`config.mk`:
```
export PLATFORM = ihp-sg13g2
export DESIGN_NAME = buffer_drain_unit
export DESIGN_NICKNAME = d
export VERILOG_FILES = /design/src/rtl/buffer_drain_unit.sv
export SDC_FILE = /design/constraint.sdc
export NUM_CORES = 2
export LEC_CHECK = 0
export ABC_AREA = 1
export BUFFER_PORTS_ARGS = -buffer_cell sg13g2_buf_2
export CORE_MARGIN = 20
export CORE_UTILIZATION = 55
export DETAILED_ROUTE_END_ITERATION = 12
export HOLD_SLACK_MARGIN = 0.05
export PLACE_DENSITY = 0.74
export SLEW_MARGIN = 20
export SYNTH_ARGS = -nofsm -noshare
export SYNTH_HDL_FRONTEND = slang
export SYNTH_SLANG_ARGS = --single-unit
```
`constraint.sdc`:
```
create_clock -name clk -period 2.44 [get_ports clk]
set_input_delay 0.122 -clock clk [delete_from_list [all_inputs] [get_ports clk]]
set_output_delay 0.122 -clock clk [all_outputs]
set_load 0.02 [all_outputs]
```
`src/rtl/buffer_drain_unit.sv`:
```
// Streams every word of a buffer RAM, in address order, onto a valid/ready port.
// Reads are credit-limited against an output FIFO; optional macro DRAIN_ZERO_FILL_EN zeroes the RAM behind the reads.
module buffer_drain_unit #(
  parameter int WIDTH        = 10,
  parameter int DATA_W       = 512,
  parameter int READ_LATENCY = 2,
  parameter int FIFO_DEPTH   = 4
) (
  input  logic              clk,
  input  logic              rst,
  input  logic              start_drain,
  output logic              drain_working,
  output logic              drain_done,
  output logic [WIDTH-1:0]  ram_raddr,
  output logic              ram_rden,
  input  logic [DATA_W-1:0] ram_rdata,
  output logic              out_valid,
  input  logic              out_ready,
  output logic [DATA_W-1:0] out_data,
  output logic [WIDTH-1:0]  out_idx,
  output logic              out_last
`ifdef DRAIN_ZERO_FILL_EN
  ,
  output logic              ram_wren,
  output logic [WIDTH-1:0]  ram_waddr,
  output logic [DATA_W-1:0] ram_wdata
`endif
);

  localparam int PW = (FIFO_DEPTH > 1) ? $clog2(FIFO_DEPTH) : 1;
  localparam int CW = $clog2(FIFO_DEPTH + 1);

  typedef enum logic [1:0] {IDLE, ISSUE, FLUSH} state_e;

  typedef struct packed {
    logic             vld;
    logic             last;
    logic [WIDTH-1:0] addr;
  } tag_t;

  typedef struct packed {
    logic              last;
    logic [WIDTH-1:0]  idx;
    logic [DATA_W-1:0] data;
  } ent_t;

  state_e           state_q, state_d;
  logic [WIDTH-1:0] rd_cnt_q, rd_cnt_d;
  logic [CW-1:0]    credits_q, credits_d;
  logic [CW-1:0]    count_q, count_d;
  logic [PW-1:0]    wr_ptr_q, wr_ptr_d;
  logic [PW-1:0]    rd_ptr_q, rd_ptr_d;
  logic             last_acc_q, last_acc_d;
  tag_t             pipe_q [READ_LATENCY];
  tag_t             pipe_d [READ_LATENCY];
  ent_t             fifo_q [FIFO_DEPTH];

  tag_t tail;
  logic issue, fifo_empty, pipe_busy, hs, push, pop;

  function automatic logic [PW-1:0] ptr_inc(input logic [PW-1:0] p);
    return (p == PW'(FIFO_DEPTH - 1)) ? '0 : p + 1'b1;
  endfunction

  assign tail          = pipe_q[READ_LATENCY-1];
  assign fifo_empty    = (count_q == '0);
  assign drain_working = (state_q != IDLE);
  assign ram_rden      = issue;
  assign ram_raddr     = issue ? rd_cnt_q : '0;

  // FIFO head falls through; an emerging read bypasses an empty FIFO so the
  // first word shows up in the same cycle its RAM data does.
  always_comb begin
    out_valid = 1'b0;
    out_data  = '0;
    out_idx   = '0;
    out_last  = 1'b0;
    if (!fifo_empty) begin
      out_valid = 1'b1;
      out_data  = fifo_q[rd_ptr_q].data;
      out_idx   = fifo_q[rd_ptr_q].idx;
      out_last  = fifo_q[rd_ptr_q].last;
    end else if (tail.vld) begin
      out_valid = 1'b1;
      out_data  = ram_rdata;
      out_idx   = tail.addr;
      out_last  = tail.last;
    end
  end

  assign hs   = out_valid && out_ready;
  assign pop  = hs && !fifo_empty;
  assign push = tail.vld && !(fifo_empty && out_ready);

  always_comb begin
    pipe_busy = 1'b0;
    for (int i = 0; i < READ_LATENCY; i++) pipe_busy = pipe_busy | pipe_q[i].vld;
  end

  always_comb begin
    state_d    = state_q;
    rd_cnt_d   = rd_cnt_q;
    issue      = 1'b0;
    drain_done = 1'b0;
    last_acc_d = last_acc_q | (hs && out_last);
    case (state_q)
      IDLE: begin
        if (start_drain) begin
          state_d    = ISSUE;
          rd_cnt_d   = '0;
          last_acc_d = 1'b0;
        end
      end
      ISSUE: begin
        if (credits_q != '0) begin
          issue = 1'b1;
          if (rd_cnt_q == {WIDTH{1'b1}}) state_d = FLUSH;
          else                           rd_cnt_d = rd_cnt_q + 1'b1;
        end
      end
      FLUSH: begin
        if (fifo_empty && !pipe_busy && last_acc_q) begin
          drain_done = 1'b1;
          last_acc_d = 1'b0;
          state_d    = IDLE;
        end
      end
      default: state_d = IDLE;
    endcase
  end

  // Credits count free FIFO slots not yet claimed by in-flight reads.
  always_comb begin
    credits_d = credits_q + CW'(hs) - CW'(issue);
    count_d   = count_q + CW'(push) - CW'(pop);
    wr_ptr_d  = push ? ptr_inc(wr_ptr_q) : wr_ptr_q;
    rd_ptr_d  = pop  ? ptr_inc(rd_ptr_q) : rd_ptr_q;
    pipe_d[0].vld  = issue;
    pipe_d[0].last = (rd_cnt_q == {WIDTH{1'b1}});
    pipe_d[0].addr = rd_cnt_q;
    for (int i = 1; i < READ_LATENCY; i++) pipe_d[i] = pipe_q[i-1];
  end

  always_ff @(posedge clk) begin
    if (rst) begin
      state_q    <= IDLE;
      rd_cnt_q   <= '0;
      credits_q  <= CW'(FIFO_DEPTH);
      count_q    <= '0;
      wr_ptr_q   <= '0;
      rd_ptr_q   <= '0;
      last_acc_q <= 1'b0;
      for (int i = 0; i < READ_LATENCY; i++) pipe_q[i] <= '0;
    end else begin
      state_q    <= state_d;
      rd_cnt_q   <= rd_cnt_d;
      credits_q  <= credits_d;
      count_q    <= count_d;
      wr_ptr_q   <= wr_ptr_d;
      rd_ptr_q   <= rd_ptr_d;
      last_acc_q <= last_acc_d;
      for (int i = 0; i < READ_LATENCY; i++) pipe_q[i] <= pipe_d[i];
    end
  end

  // Storage needs no reset: an entry is only visible while count_q covers it.
  always_ff @(posedge clk) begin
    if (push) fifo_q[wr_ptr_q] <= '{last: tail.last, idx: tail.addr, data: ram_rdata};
  end

`ifdef DRAIN_ZERO_FILL_EN
  // The write trails the read of the same address, so no hazard.
  assign ram_wren  = tail.vld;
  assign ram_waddr = tail.addr;
  assign ram_wdata = '0;
`endif

endmodule

```
==> results.ini <==
[worst_setup_path]
cp.arrival_ps=2080
crit_chain=nor3_2, nand2_2, buf_1, buf_4, buf_1, buf_1, buf_1, o21ai_1, buf_2
start_kind=flip-flop
critPathCaptureType=output pin
crit_fanout=8
critical_path.max_stage_delay_ps=240
path_common_cell=buf_1
crit_slowest_cell=o21ai_1
r2r_cells=11
path_class=reg -> out
cp.required_ps=2320

[finish]
drive_above_1_share_pct=10.8
multi_input_area_sq_mm=0.0641
seq_area_sq_mm=0.105
areaGrowthSynthToFinish_pct=26.5
antenna_cells=0
instances_no_fill=16900
nets=17400
fillers=15700

[placement]
place_ws_ps=89.1
portBuffers=1052
dp_cells=16000
gp_congestion=0.582
hpwl_mm=337

[drt]
vias=96500
wl_metal2_mm=226
metal4_length_mm=25.0
drcViolationCount=0
first_pass_iters=5
totalWireLength_mm=449
ant_nets=0
wl_metal3_mm=198
drt_iter0_drc=6296
wl_per_cell_um=26.5
viasPerCell=5.70

[synthesis]
synth_comb_area_leader=compound AO/OA/AOI/OAI gates
yosys_warnings=1
synth.area.mux_share_pct=0
synth_compound_area_share_pct=22.7
yosys.area_share.simple_pct=10.7
synth_area_leaders=dfrbpq_1 (55%), o21ai_1 (16%), a21oi_1 (7.1%), nand2_1 (6.3%), inv_1 (4.5%)
yosysTopAreaCell=dfrbpq_1
synth_top_area_share_pct=54.8
ys_ff_latch=2141
yosysSeqAreaShare_pct=54.8
synthFlopType=dfrbpq_1
syn-cell-area_sq_mm=0.192
syn_inst=12200
avgSynthCellArea_sq_um=15.7
synth-xor-area-share_pct=0.0455
ys_types=27

[timing]
fin_crit_ps=2200
finalMaxSlewViolations=0
setup-violations-final=0
drv_fanout=1
report.final.hold_viol_count=0
relSlewSlack_pct=74.7
tightest_slew_ps=635
worst_slack_ps=240
skew_ps=11.4
rsz0062_at_grt=true
fin_tns_setup_ps=0
period_share_pct=90.2
timing.fmax_mhz=455

[pwr]
ir_drop_v=0.0247
power_switching_mw=30.2
p_int_mw=86.2
power_density_mw_per_mm2=480
netSwitchingFraction_pct=25.9
clkPwrFrac_pct=29.3
pwr-share-seq_pct=48.4
p_leak_nw=8170
combPwrFrac_pct=22.3
power_mw=116

[global_route]
track_usage_pct=14.0
grt_antenna_before_repair=2
grt_pass1_wl_mm=672
grt-ovfl-total=0
grt_pass1_vias=93900
grt_max_degree=17

[clock_network]
clock_path_buffers=4
h-tree-depth=6
cts-root-buf=buf_16
clkLatencyLatePin_ps=460
cts_tree=built
cts.sinks=2141
clk_pin_slew_ps=30
cts_buffers=349

[status]
status=finished, violations left
violations=fanout limit

[floorplan]
dieArea_sq_mm=0.397
fp-row-count=155
fp.dieW_um=630
die_y_um=630
nWellTaps=0
io_pins=1053
coreArea_sq_mm=0.345
start_util_pct=55.5

[worst_hold_path]
hold_depth=4
hold_class=in -> reg

[flow_run]
maxCapViolations=0

-- worst max-delay path, delay by kind of cell (launching register included) --
| kind | cells | cell delay, ps |
|---|---|---|
| buffers and inverters | 6 | 830 |
| and+or+nand+nor | 2 | 320 |
| AOI/OAI and AO/OA | 1 | 240 |
| DFF | 1 | 220 |
-- cells in the mapped netlist (18+ instances only) --
cell      number
o21ai_1     3287
dfrbpq_1    2141
nand2_1     1671
inv_1       1599
a21oi_1     1505
nor2_1       493
nand3_1      467
buf_1        436
buf_8        324
buf_4        144
buf_2         91
nor2b_1       18
-- cells by family (layout without fill, tap and decap cells) --
family	count (synthesis)	in the layout
DFF	2141	2141
buffers and inverters	2600	5161
xor gates and xnor gates	6	6
other	1	2141
and+or+nand+nor	2688	2688
AOI/OAI and AO/OA	4795	4795
-- routing by layer --
layer	up-vias	part of all wire [%]	GRT usage, %
Metal5	-	0.14	0.0380
Metal1	49200	-	-
Metal4	43	5.6	0.640
Metal3	3207	44	22.5
Metal2	44100	50	33.9
-- timing repair --
| item | 4_1_cts | 5_1_grt |
|---|---|---|
| cloned | 0 | 0 |
| hold buffers | 524 | 0 |
| setup buffers | 4 | 0 |
| pin swaps | 2 | 12 |
| endpoints found under the setup margin | 509 | 252 |
| resized for setup | 37 | 129 |
| hold endpoints to repair | 2081 | 0 |
-- state kept, by name, indices dropped and copies added, names as in the netlist, 2 cells and up, named ones only --
name / flops
rd_ptr_q: 2
fifo_q: 2092
rd_cnt_q: 10
pipe_q: 24
count_q: 3
state_q: 2
credits_q: 3
wr_ptr_q: 2
-- area by class of cell --
cell class	instances	share of cell area [%]
Inverter	1605	3.62
Timing Repair Buffer	3170	13.0
Clock buffer	386	7.22
Tie cell	2141	6.41
Multi-Input combinational cell	7489	26.5
Sequential cell	2141	43.3
-- stage by stage --
step,cell area (sq um),utilization (%),hold WS (ps)
2_1_floorplan,207000,-,221
3_3_place_gp,216000,62.5,249
3_5_place_dp,216000,62.5,249
4_1_cts,242000,70.1,50.3
5_1_grt,242000,70.2,75.1
6_report,242000,70.2,216
-- worst paths after layout --
check | from | end | slack, ps
worst max-delay path | count_q[1]$_SDFF_PP0_ | out_data[80] | 240
worst min-delay path | ram_rdata[487] | fifo_q[3][487]$_DFFE_PP_ | 220
worst max register to register | count_q[1]$_SDFF_PP0_ | fifo_q[1][23]$_DFFE_PP_ | 290
worst min register to register | pipe_q[0][4]$_SDFF_PP0_ | pipe_q[0][16]$_SDFF_PP0_ | 250
-- placed cells by master, fill, tap and decap left out, types with 387 or more instances in the layout --
| cell | count |
|---|---|
| dlygate4sd3_1 | 524 |
| buf_1 | 1228 |
| dfrbpq_1 | 2140 |
| a21oi_1 | 1505 |
| o21ai_1 | 3287 |
| buf_16 | 387 |
| buf_2 | 1317 |
| tiehi | 2141 |
| inv_1 | 1598 |
| nor2_1 | 493 |
| nand3_1 | 467 |
| nand2_1 | 1670 |
-- power groups by stage --
stage / Sequential (mW) / Combinational [mW] / Clock, mW
after global placement: 56.6 / 24.1 / 0
after CTS: 56.4 / 25.3 / 34.1
after detailed placement: 56.7 / 24.5 / 0
final: 56.4 / 25.9 / 34.1
after global routing: 56.7 / 28.5 / 35.4
after floorplan: 56.1 / 14.7 / 0
(Power assumes the default switching activity.)
